[src/rtl/serial_addsub_unit.sv]
// serial_addsub_unit: digit-serial adder/subtractor.
//   Accepts two WIDTH-bit operands and a mode (0 = A+B, 1 = A-B) in IDLE.
//   It processes DIGIT bits per cycle, LSB digit first, for WIDTH/DIGIT cycles.
//   It then presents the result in DONE until the consumer accepts it.
// Parameters: WIDTH (operand/result width), DIGIT (bits per cycle, divides WIDTH)
// Ports:
//   clk, rst_n         clock, synchronous active-low reset
//   in_valid, in_ready operand handshake (in_ready high only in IDLE)
//   a, b, mode         operands and operation select
//   out_valid, out_ready result handshake (out_valid high only in DONE)
//   result, cout, ovf, zero  result, carry out, signed overflow, result == 0
// Configuration macro: ADDSUB_SAT_EN enables signed saturation of an overflowed result.
module serial_addsub_unit #(
  parameter int unsigned WIDTH = 16,
  parameter int unsigned DIGIT = 4
) (
  input  logic             clk,
  input  logic             rst_n,
  input  logic             in_valid,
  output logic             in_ready,
  input  logic [WIDTH-1:0] a,
  input  logic [WIDTH-1:0] b,
  input  logic             mode,
  output logic             out_valid,
  input  logic             out_ready,
  output logic [WIDTH-1:0] result,
  output logic             cout,
  output logic             ovf,
  output logic             zero
);

  localparam int unsigned NDIG = WIDTH / DIGIT;
  localparam int unsigned CW   = (NDIG > 1) ? $clog2(NDIG) : 1;

  typedef enum logic [1:0] {IDLE, BUSY, DONE} state_t;

  state_t           state;
  logic [WIDTH-1:0] a_r;
  logic [WIDTH-1:0] b_r;
  logic             mode_r;
  logic             carry;
  logic [CW-1:0]    cnt;

  logic [DIGIT-1:0] a_dig;
  logic [DIGIT-1:0] b_dig;
  logic [DIGIT:0]   sum;
  logic             c_msb;
  logic             ovf_c;
  logic             last;
  logic [WIDTH-1:0] res_full;
  logic [WIDTH-1:0] res_fin;

  // One digit of the ripple: subtraction is A + ~B + 1, with the +1 seeded into carry.
  always_comb begin
    a_dig    = a_r[int'(cnt)*DIGIT +: DIGIT];
    b_dig    = b_r[int'(cnt)*DIGIT +: DIGIT] ^ {DIGIT{mode_r}};
    sum      = {1'b0, a_dig} + {1'b0, b_dig} + (DIGIT+1)'(carry);
    // Carry into the digit's top bit recovered from its sum bit (s = a ^ b ^ cin).
    c_msb    = sum[DIGIT-1] ^ a_dig[DIGIT-1] ^ b_dig[DIGIT-1];
    ovf_c    = c_msb ^ sum[DIGIT];
    last     = (cnt == CW'(NDIG - 1));
    res_full = result;
    res_full[int'(cnt)*DIGIT +: DIGIT] = sum[DIGIT-1:0];
    res_fin  = res_full;
`ifdef ADDSUB_SAT_EN
    // On overflow A and effective B share a sign; that sign picks the rail.
    if (last && ovf_c) begin
      res_fin = a_r[WIDTH-1] ? {1'b1, {(WIDTH-1){1'b0}}} : {1'b0, {(WIDTH-1){1'b1}}};
    end
`endif
  end

  // Control FSM with registered handshake and status outputs.
  always_ff @(posedge clk) begin
    if (!rst_n) begin
      state     <= IDLE;
      in_ready  <= 1'b1;
      out_valid <= 1'b0;
      result    <= '0;
      cout      <= 1'b0;
      ovf       <= 1'b0;
      zero      <= 1'b0;
      cnt       <= '0;
      carry     <= 1'b0;
      a_r       <= '0;
      b_r       <= '0;
      mode_r    <= 1'b0;
    end else begin
      case (state)
        IDLE: begin
          if (in_valid) begin
            a_r      <= a;
            b_r      <= b;
            mode_r   <= mode;
            carry    <= mode;
            cnt      <= '0;
            result   <= '0;
            cout     <= 1'b0;
            ovf      <= 1'b0;
            zero     <= 1'b0;
            in_ready <= 1'b0;
            state    <= BUSY;
          end
        end
        BUSY: begin
          result <= res_fin;
          carry  <= sum[DIGIT];
          if (last) begin
            cnt       <= '0;
            cout      <= sum[DIGIT];
            ovf       <= ovf_c;
            zero      <= (res_fin == '0);
            out_valid <= 1'b1;
            state     <= DONE;
          end else begin
            cnt <= cnt + CW'(1);
          end
        end
        DONE: begin
          // Always pass through IDLE so a new request waits one cycle.
          if (out_ready) begin
            out_valid <= 1'b0;
            in_ready  <= 1'b1;
            state     <= IDLE;
          end
        end
        default: begin
          state     <= IDLE;
          in_ready  <= 1'b1;
          out_valid <= 1'b0;
        end
      endcase
    end
  end

endmodule

[config.mk]
export PLATFORM = asap7
export DESIGN_NAME = serial_addsub_unit
export DESIGN_NICKNAME = d
export VERILOG_FILES = /design/src/rtl/serial_addsub_unit.sv
export SDC_FILE = /design/constraint.sdc
export NUM_CORES = 1
export LEC_CHECK = 0
export BUFFER_PORTS_ARGS = -buffer_cell BUFx2_ASAP7_75t_R
export CORE_MARGIN = 1
export CORE_UTILIZATION = 53
export CORNER = WC
export DETAILED_ROUTE_END_ITERATION = 10
export PLACE_DENSITY_LB_ADDON = 0.25
export SLEW_MARGIN = 20
export SYNTH_ARGS = -nofsm -noshare
export SYNTH_HDL_FRONTEND = slang
export SYNTH_SLANG_ARGS = --single-unit
[constraint.sdc]
# times in ps, capacitances in fF
create_clock -name clk -period 815 [get_ports clk]
set_clock_uncertainty 20 [all_clocks]
set_input_delay 122.25 -clock clk [delete_from_list [all_inputs] [get_ports clk]]
set_output_delay 122.25 -clock clk [all_outputs]
set_load 10 [all_outputs]
# [Word-level counts from Yosys, hierarchy flattened]
# Index checks and enable logic that the tools add are counted.
[op_classes] n_addsub=4 n_eq_ne=6 shifts=4 n_mux=24 bitwise=6 n_reduce_logical=9
[op_table] op="4-bit negator with 34-bit output" count=1
[op_table] op="4-bit by 34-bit variable shift with 16-bit output (first input constant)" count=1
[op_table] op="4-bit by 34-bit variable part select with 16-bit output" count=1
[op_table] op="16-bit one-hot mux with 2 select lines" count=1
[op_table] op="16-bit by 5-bit variable part select with 4-bit output" count=2
[op_table] op="16-bit bitwise mux" count=1
[op_table] op="16-bit zero test" count=1
[op_table] op="16-bit two-way mux" count=1
[op_table] op="3-bit AND reduction" count=4
[op_table] op="2-bit two-way mux" count=5
[op_table] op="1-bit two-way mux" count=8
[op_table] op="1-bit one-hot mux with 2 select lines" count=4
[op_table] op="2-bit inequality test (second input constant)" count=3
[op_table] op="1-bit one-hot mux with 3 select lines" count=2
[op_table] op="2-bit one-hot mux with 3 select lines" count=1
[op_table] op="4-bit by 4-bit adder with 5-bit output" count=1
[op_table] op="5-bit by 1-bit adder with 5-bit output" count=1
[op_table] op="2-bit equality test (second input constant)" count=2
[op_table] op="2-bit one-hot mux with 2 select lines" count=1
[op_table] op="2-bit AND reduction" count=2
[op_table] op="4-bit bitwise XOR" count=1
[op_table] op="1-bit bitwise XOR" count=3
[op_table] op="2-bit by 1-bit adder with 2-bit output (second input constant)" count=1
[op_table] op="2-bit by 1-bit equality test with 1-bit output (second input constant)" count=1
[op_table] op="other kinds (3)" count=4
[word_totals] regBits=59 in_bits=37 wordCells=65

# [Longest topological paths before layout]
# Gate-level depths: netlist of the first run.
[logic_depth] word_depth=9 ltp_mapped=16 depth_no_buf=13

# [Least setup slack after synthesis of the first run]
# No wires, ideal clock.
[synth_timing] path_kind="register -> register" start="register cnt[1]" end="register zero" setup_time_ps=28.6 arrival_time_ps=761.7 path_slack_ps=4.7 path_stages_with_launch=17 period_less_slack_ps=810.3 path_cell_list="DFFHQNx1 -> BUFx12f -> BUFx4f -> BUFx2 -> NAND2x1 -> OA211x2 -> AO21x1 -> XNOR2x2 -> FAx1 -> INVx1 -> FAx1 -> AO22x1 -> AO32x1 -> AND4x1 -> OA211x2 -> AND4x1 -> AO21x1"
[synth_between] elab_chain_cells=9 word_cells_on_any_way=15
[synth_rtl] element="from (decl)" line_no="42" source="logic [CW-1:0] cnt;"
[synth_rtl] element="from (signal assigned)" line_no="116" source="cnt <= cnt + CW'(1);"
[synth_rtl] element="16-bit by 5-bit variable part select with 4-bit output" line_no="56" source="b_dig = b_r[int'(cnt)*DIGIT +: DIGIT] ^ {DIGIT{mode_r}};"
[synth_rtl] element="4-bit bitwise XOR" line_no="56"
[synth_rtl] element="4-bit by 4-bit adder with 5-bit output" line_no="57" source="sum = {1'b0, a_dig} + {1'b0, b_dig} + (DIGIT+1)'(carry);"
[synth_rtl] element="5-bit by 1-bit adder with 5-bit output" line_no="57"
[synth_rtl] element="4-bit by 34-bit variable part select with 16-bit output" line_no="63" source="res_full[int'(cnt)*DIGIT +: DIGIT] = sum[DIGIT-1:0];"
[synth_rtl] element="16-bit bitwise mux" line_no="63"
[synth_rtl] element="16-bit zero test" line_no="112" source="zero <= (res_fin == '0);"
[synth_rtl] element="1-bit two-way mux" line_no="108" source="if (last) begin"
[synth_rtl] element="1-bit one-hot mux with 2 select lines" line_no="89" source="case (state)"
[synth_rtl] element="to (signal assigned)" line_no="112"
[synth_rtl] element="to (decl)" line_no="29" source="output logic zero"
# Parallel ways exist; a longest one is shown, timed or not. The select of a mux whose other input is x is not followed.
# A chain may end at the register's enable or synchronous reset.

# [Worst setup path after layout of the first run]
[layout_timing] start="register cnt[1]" end="register result[2]"
[layout_between] elab_chain_cells=7 word_cells_on_any_way=10
[layout_rtl] element="16-bit by 5-bit variable part select with 4-bit output" line_no="56"
[layout_rtl] element="4-bit bitwise XOR" line_no="56"
[layout_rtl] element="4-bit by 4-bit adder with 5-bit output" line_no="57"
[layout_rtl] element="5-bit by 1-bit adder with 5-bit output" line_no="57"
[layout_rtl] element="4-bit by 34-bit variable part select with 16-bit output" line_no="63"
[layout_rtl] element="16-bit bitwise mux (*)" line_no="63"
[layout_rtl] element="16-bit one-hot mux with 2 select lines (*)" line_no="89"
[layout_rtl] element="to (signal assigned)" line_no="106" source="result <= res_fin;"
[layout_rtl] element="to (decl)" line_no="26" source="output logic [WIDTH-1:0] result,"
# Mark *: on every way between the ends. The rest lies on a longest branch, timed or not.

==> results of run 1 <==
==> logic make-up (layout without fill, tap and decap cells) <==
| family | count (synthesis) | after routing | share of synthesized area |
|---|---|---|---|
| xor gates and xnor gates | 6 | 6 | 0.0184 |
| DFF | 59 | 59 | 0.325 |
| buffers and inverters | 107 | 124 | 0.140 |
| and+or+nand+nor | 117 | 117 | 0.200 |
| adders and majority gates | 2 | 2 | 0.00771 |
| AOI/OAI and AO/OA | 129 | 129 | 0.309 |
==> sequential cells by signal, indices dropped and copies added, names as in the netlist <==
signal,cells
carry,1
out_valid,1
result,16
mode_r,1
cout,1
b_r,16
zero,1
in_ready,1
cnt,2
a_r,16
ovf,1
state,2
==> cell usage in the layout (no fill, tap or decap), types with 2 or more instances in the layout <==
| cell | count |
|---|---|
| OA21x2 | 17 |
| AND3x1 | 15 |
| AO22x1 | 4 |
| BUFx10 | 2 |
| AND4x1 | 3 |
| AO32x1 | 15 |
| BUFx4f | 3 |
| AND2x2 | 25 |
| XNOR2x2 | 4 |
| NOR2x1 | 6 |
| INVx1 | 43 |
| AO21x1 | 17 |
| NAND2x1 | 37 |
| OA211x2 | 49 |
| DFFHQNx1 | 58 |
| AND5x1 | 2 |
| OR3x1 | 7 |
| OAI22x1 | 2 |
| OAI21x1 | 3 |
| BUFx2 | 72 |
| FAx1 | 2 |
| OR4x1 | 4 |
| AOI211x1 | 6 |
| OR2x2 | 14 |
| AO211x2 | 8 |
| AO31x2 | 3 |
==> worst max-delay path: cells and delay by family, from the launching register on <==
kind | cells | cell delay, ps
compound gates | 3 | 145
fa+ha+maj | 1 | 42
flops | 1 | 134
simple gates | 6 | 255
buf+inv | 2 | 122
==> routing by layer <==
metal | wire length, microns | vias to the layer above | GRT usage
M7 | 0 | - | 0
M6 | 0 | 0 | 0
M5 | 36 | 0 | 0.0309
M4 | 78 | 44 | 0.0280
M3 | 468 | 196 | 0.162
M2 | 393 | 1991 | 0.190
M1 | - | 1459 | -
==> path summary, 6_finish.rpt <==
| kind | start | endpoint | slack (ps) |
|---|---|---|---|
| worst min-delay path | b[4] | b_r[4] | 48 |
| worst min register to register | in_ready | in_ready | 55 |
| worst max-delay path | cnt[1] | result[2] | 69 |
| worst max register to register | cnt[1] | result[2] | 69 |
==> power by group <==
group          total [uW]  switching [uW]  internal, uW  leakage [uW]
Combinational        52.0            27.1          24.3         0.487
Clock                57.2            25.3          31.8        0.0336
Sequential           76.1            3.45          72.5         0.161
==> through the flow <==
step | setup slack [ps] | hold WS [ps] | power (uW)
2_1_floorplan | 4.68 | 54.1 | 126
3_3_place_gp | 91.1 | 55.8 | 130
3_5_place_dp | 81.8 | 56.3 | 130
4_1_cts | 70.7 | 44.1 | 185
5_1_grt | 45.8 | 35.5 | 191
6_report | 69.2 | 47.8 | 185
==> layout make-up <==
type | count | area (sq um) | share of cell area
clock buffer | 15 | 1.85 | 0.0329
clock inverter | 1 | 0.0729 | 0.00130
inverter | 44 | 2.03 | 0.0360
multi-input combinational | 254 | 28.3 | 0.503
sequential | 59 | 17.2 | 0.306
tap | 72 | 2.10 | 0.0373
timing repair buffer | 64 | 4.68 | 0.0832
==> reports/qor.txt, run 1 <==
status: finished, final reports clean
crit-path max FO: 15
Synth async-reset ratio: 0
pin count of the biggest net entering global routing: 56
DRT antenna net count: 0
Total GRT Usage: 0.0839
syn nets: 459
CP dominant cell by count: NAND2x1
commonest cells in the netlist: DFFHQNx1 (59), BUFx2 (51), OA211x2 (49), INVx1 (43), NAND2x1 (37)
Inst Count DP: 493
clk slew on worst S/H paths: 51 ps
RSZ-0062 raised after global routing: false
postcts setup bufs: 0
count of pins over their slew limit: 0
min Tclk post-route: 746 ps
Most used DFF post-synth: DFFHQNx1
gr ovfl total: 0
total routed wirelength: 976 microns
Slowest-stage cell, CP: DFFHQNx2
Placement Cell Area: 54.4 sq um
final core occ: 0.583
die height: 12.0 microns
chip width: 12.0 microns
Hold-fix buffers, CTS: 0
CTS max path bufs: 2
Num CTS Buffers: 9
post-CTS resize count: 0
clock root cell: BUFx2
Yosys top cell area share: 0.325
first-pass GRT wire length: 1600 microns
area delta synth->final: 6.25%
GPL Wtd Cong: 0.556
max cap viols: 0
Worst Hold Depth: 2
antenna cells: 0
Finish-stage setup viols: 0
Hold Vio Cnt, Final: 0
Seq/Total Area, Yosys: 0.325
FP Rows: 36
Worst Path Required: 868 ps
setup TNS: 0 ps
fin area: 56.3 sq um
average cell area after synthesis: 0.126 sq um
Core Footprint: 96.6 sq um
Yosys top cell by area: DFFHQNx1
die area: 144 sq um
Gate Count Post-Synth: 420
Hold Path Class: input pin to register
fmax: 1.34 GHz
fillers: 580
Worst-Skew Late Latency: 96 ps
# DRC: 0
CP max stage delay: 134 ps
CTS tree: built
period utilization: 0.915
Leak: 0.681 uW
fraction of layout cells with a size suffix above 1: 0.476
Critical Path AT: 799 ps
port buffer count: 57
clock sink count: 59
dpl hpwl: 717 microns
Critical Path, Cell by Cell: BUFx2 > NAND2x1 > OA211x2 > OA21x2 > OR2x2 > FAx1 > INVx1 > AND3x1 > OR4x1 > NAND2x1 > AO32x1 > AND2x2
vias in the first global route: 3509
WS Path Type: register to register
VDD IR max: 1.18 mV
Critical Path End Type: register
largest cells by area after synthesis: DFFHQNx1 (32%), OA211x2 (11%), BUFx2 (7.0%), NAND2x1 (6.1%), AND2x2 (4.1%)
Via Count: 3690
yosys warns: 1
Initial Utilization: 0.548
I/O pins: 58
H-tree levels: 3
layout net count: 471
count of different cell masters after synthesis: 41
Mapped Area: 53.0 sq um
top-count cell post-synth: DFFHQNx1
via/cell ratio: 7.25
cells on worst reg2reg path: 12
Least-Margin Pin Slew: 237 ps
PD cells: 3290 mW/mm^2
startpoint types: register
Slew HR: 0.259
DRT Pass-1 Iters: 4
fin cells: 509
initial drt markers: 84
Synth Register Bits: 59
WL/cell: 1.92 microns
Power figures use the tool's default switching activity.
==> inputs of run 2 (changes only) <==
--- a/config.mk
+++ b/config.mk
@@ -5,7 +5,8 @@
 export SDC_FILE = /design/constraint.sdc
 export NUM_CORES = 1
 export LEC_CHECK = 0
-export BUFFER_PORTS_ARGS = -buffer_cell BUFx2_ASAP7_75t_R
+export ABC_CLOCK_PERIOD_IN_PS = 815
+export BUFFER_PORTS_ARGS = -buffer_cell BUFx4_ASAP7_75t_R
 export CORE_MARGIN = 1
 export CORE_UTILIZATION = 53
 export CORNER = WC
==> run 2 against run 1 <==
  * Count of clock-buffer cells in the layout fell by 1
  * Largest cell class unchanged
  * Via count shrank 1.2%
  * Fmax is 1.7% higher
  * Highest routed layer unchanged
==> reports/qor.txt, run 2 (synthesis gave the netlist of run 1 again) <==
H-tree levels: 3
top layer in use: M5
Slew HR: 0.279
dpl hpwl: 712 microns
fmax: 1.36 GHz
Finish-stage setup viols: 0
Hold-fix buffers, CTS: 0
final core occ: 0.597
fraction of layout cells with a size suffix above 1: 0.474
CP delay by family, top: simple AND/OR/NAND/NOR gates
Tot Pwr: 183 uW
VDD IR max: 1.21 mV
GPL Wtd Cong: 0.546
startpoint types: register
post-CTS resize count: 0
chip width: 12.0 microns
total routed wirelength: 970 microns
period utilization: 0.900
vias in the first global route: 3457
min Tclk post-route: 733 ps
clock root cell: BUFx2
Worst-Skew Late Latency: 96 ps
commonest non-fill, non-tap cell in the layout: DFFHQNx1
postcts setup bufs: 0
antenna cells: 0
Initial Utilization: 0.548
initial drt markers: 111
CP bufs+invs: 2
Least-Margin Pin Slew: 231 ps
CP max stage delay: 120 ps
status: finished, final reports clean
die height: 12.0 microns
wire length on M3: 444 microns
I/O pins: 58
Hold Vio Cnt, Final: 0
CTS tree: built
Num CTS Buffers: 9
Total GRT Usage: 0.0838
Inst Count DP: 491
Core Footprint: 96.6 sq um
RSZ-0062 raised after global routing: false
count of pins over their slew limit: 0
WL/cell: 1.91 microns
Hold Path Class: register to register
die area: 144 sq um
pin count of the biggest net entering global routing: 65
via/cell ratio: 7.19
gr ovfl total: 0
FP Rows: 36
CP dominant cell by count: NAND2x1
# DRC: 0
Critical Path AT: 789 ps
max cap viols: 0
Via Count: 3646
wl on M2: 402 microns
layout net count: 469
DRT Pass-1 Iters: 4
fin cells: 507
commonest non-fill, non-tap cells in the layout: DFFHQNx1 (58), BUFx4 (57), OA211x2 (49)
area delta synth->final: 8.81%
Leak: 0.738 uW
crit-path max FO: 27
Slowest-stage cell, CP: DFFHQNx2
Critical Path End Type: register
CTS max path bufs: 2
clk slew on worst S/H paths: 47 ps
clock sink count: 59
PD cells: 3170 mW/mm^2
fillers: 514
Hold Slack: 55.4 ps
M4 routed WL: 80 microns
Worst Path Required: 871 ps
port buffer count: 57
DRT antenna net count: 0
Critical Path, Cell by Cell: BUFx3 > NAND2x1 > OA211x2 > OA21x2 > OR2x2 > FAx1 > INVx1 > AND3x1 > OR4x1 > NAND2x1 > AO32x1 > AND2x2
WS Path Type: register to register
biggest regs: a_r: 16 flops, b_r: 16 flops, result: 16 flops
r2r setup slk: 82 ps
setup TNS: 0 ps
first-pass GRT wire length: 1590 microns
[run 2: area by class of cell]
type / instances / area [sq um] / area share
multi-input cells: 254 / 28.3 / 0.492
flip-flops and latches: 59 / 17.2 / 0.299
repair buffers: 62 / 6.21 / 0.108
well taps: 72 / 2.10 / 0.0364
inverters: 44 / 2.03 / 0.0352
clock buffers: 14 / 1.60 / 0.0278
clock inverters: 2 / 0.146 / 0.00253
[run 2: stage by stage]
stage          worst slack (ps)  cell area [sq um]
2_1_floorplan              4.68               53.0
3_3_place_gp                104               55.9
3_5_place_dp               89.3               55.9
4_1_cts                    83.2               57.6
5_1_grt                    63.0               57.6
6_report                   81.8               57.6
[run 2: per-layer routing]
layer | vias up | global-route usage
M1 | 1455 | -
M2 | 1950 | 0.190
M3 | 198 | 0.153
M4 | 43 | 0.0364
M5 | 0 | 0.0331
M6 | 0 | 0
M7 | - | 0
[run 2: worst reg2reg max path: stages (launching register included)]
cell	delay [ps]
DFFHQNx2	120
BUFx3	91
NAND2x1	26
OA211x2	63
OA21x2	41
OR2x2	40
FAx1	45
INVx1	30
AND3x1	34
OR4x1	85
NAND2x1	46
AO32x1	44
AND2x2	30
[run 2: where the power goes]
part | internal (uW) | switching [uW]
logic | 26.1 | 27.1
clock network | 27.4 | 25.4
registers | 72.5 | 3.33
total | 126 | 55.9
[run 2: path summary, 6_finish.rpt]
| check | start | endpoint | cells past startpoint |
|---|---|---|---|
| hold / removal | in_ready | in_ready | 1 |
| setup / recovery | cnt[1] | result[2] | 12 |
| hold reg to reg | in_ready | in_ready | 1 |
| setup reg to reg | cnt[1] | result[2] | 12 |
==> inputs of run 3 (changes only) <==
--- a/config.mk
+++ b/config.mk
@@ -12,6 +12,7 @@
 export CORNER = WC
 export DETAILED_ROUTE_END_ITERATION = 10
 export PLACE_DENSITY_LB_ADDON = 0.25
+export REMOVE_ABC_BUFFERS = 1
 export SLEW_MARGIN = 20
 export SYNTH_ARGS = -nofsm -noshare
 export SYNTH_HDL_FRONTEND = slang
==> run 3 against run 2 <==
  * Die area stayed put
  * Hold slack better by 0.75 ps
  * Total power is 3.0% lower
  * Sequential share of layout area is 0.076 points higher
  * Utilization is 0.15 points lower
  * Cell count stayed put
  * Setup slack worse by 14 ps
  * Clock power is 10% lower
  * Largest cell class unchanged
==> reports/qor.txt, run 3 (synthesis gave the netlist of run 1 again) <==
sequential share of power: 0.428
Hold Vio Cnt, Final: 0
fillers: 532
die height: 12.0 microns
Worst Hold Depth: 1
fin area: 57.5 sq um
CP delay by family, top: compound AO/OA/AOI/OAI gates
setup TNS: 0 ps
FP Rows: 36
dpl hpwl: 699 microns
Hold Path Class: register to register
Worst Path Required: 866 ps
commonest non-fill, non-tap cell in the layout: DFFHQNx1
post-CTS resize count: 0
DRT Pass-1 Iters: 4
switching share of total power: 0.302
clock sink count: 59
period utilization: 0.917
first-pass GRT wire length: 1580 microns
min Tclk post-route: 747 ps
CP max stage delay: 122 ps
via/cell ratio: 7.21
r2r setup slk: 68 ps
chip width: 12.0 microns
pin count of the biggest net entering global routing: 56
RSZ-0062 raised after global routing: false
Num CTS Buffers: 9
Reg2Reg Capture Point: zero
# DRC: 0
crit-path max FO: 26
Total GRT Usage: 0.0829
gr ovfl total: 0
CTS tree: built
hold_sp: in_ready
VDD IR max: 1.11 mV
postcts setup bufs: 0
CP bufs+invs: 2
Via Count: 3656
area delta synth->final: 8.53%
Hold Slack: 56.2 ps
Critical Path AT: 798 ps
cells on worst reg2reg path: 12
Tot Pwr: 177 uW
Worst-Skew Late Latency: 94 ps
WL/cell: 1.88 microns
Leak: 0.735 uW
biggest regs: a_r: 16 flops, b_r: 16 flops, result: 16 flops
fraction of layout cells with a size suffix above 1: 0.474
initial drt markers: 94
WS Path Type: register to register
Critical Path, Cell by Cell: BUFx3 > NAND2x1 > OA211x2 > OA21x2 > OR2x2 > FAx1 > BUFx2 > AO32x1 > AND4x1 > OA211x2 > AND4x1 > AO21x1
GPL Wtd Cong: 0.578
Critical Path End Type: register
antenna cells: 0
Placement Cell Area: 56.0 sq um
CTS max path bufs: 2
Gate power share: 0.304
Core Footprint: 96.6 sq um
startpoint types: register
clock root cell: BUFx2
layout net count: 470
hold-critical path endpoint: in_ready
max cap viols: 0
Finish-stage setup viols: 0
Slowest-stage cell, CP: DFFHQNx2
commonest non-fill, non-tap cells in the layout: DFFHQNx1 (58), BUFx4 (57), OA211x2 (49)
I/O pins: 58
vias in the first global route: 3434
Pint: 123 uW
status: finished, final reports clean
fmax: 1.34 GHz
Hold-fix buffers, CTS: 0
port buffer count: 57
clk slew on worst S/H paths: 46 ps
Slew HR: 0.261
DRT antenna net count: 0
die area: 144 sq um
Crit Reg-Reg Startpoint: cnt[1]
H-tree levels: 3
final core occ: 0.595
count of pins over their slew limit: 0
Least-Margin Pin Slew: 236 ps
total routed wirelength: 952 microns
PD cells: 3080 mW/mm^2
sw power: 53.5 uW
Initial Utilization: 0.548
clock share of power: 0.268
-- run 3: changes by cell type in the layout (fill, tap and decap cells not counted) --
| cell | change |
|---|---|
| INVx3 | -2 |
| BUFx10 | +2 |
| BUFx2 | +2 |
| BUFx4f | -1 |
| BUFx24 | -1 |
-- run 3: metal layers --
| layer | vias to the layer above | wire length, microns | GRT usage |
|---|---|---|---|
| M3 | 238 | 439 | 0.151 |
| M1 | 1457 | - | - |
| M6 | 0 | 0 | 0 |
| M7 | - | 0 | 0 |
| M2 | 1925 | 380 | 0.194 |
| M5 | 0 | 36 | 0.0323 |
| M4 | 36 | 96 | 0.0299 |
-- run 3: power groups by stage --
| stage | Clock (uW) | Combinational, uW | Sequential [uW] |
|---|---|---|---|
| 2_1_floorplan | 0 | 41.8 | 79.0 |
| 4_1_cts | 47.9 | 53.6 | 75.9 |
| 6_report | 47.4 | 53.8 | 75.8 |
| 3_5_place_dp | 0 | 53.5 | 78.6 |
| 3_3_place_gp | 0 | 53.1 | 78.6 |
| 5_1_grt | 50.4 | 56.3 | 76.1 |
-- run 3: final cells by class --
cell class              count  area, sq um  area share
repair buffers             63         6.28       0.109
well taps                  72         2.10      0.0365
multi-input cells         254         28.3       0.493
inverters                  44         2.03      0.0353
flip-flops and latches     59         17.2       0.300
clock buffers              15         1.53      0.0266
-- run 3: stage by stage --
step                instances  setup slack [ps]
global route              507              39.9
floorplan                 357             -90.2
CTS                       507              68.5
global placement          492              86.3
finish                    507              67.9
detailed placement        492              77.7
-- run 3: worst max-delay path by stage --
stage               startpoint  endpoint  cells past startpoint
finish                  cnt[1]      zero                     12
floorplan               cnt[0]      zero                     13
detailed placement      cnt[1]      zero                     12
CTS                     cnt[1]      zero                     12
global placement        cnt[1]      zero                     12
global route            cnt[1]      zero                     12
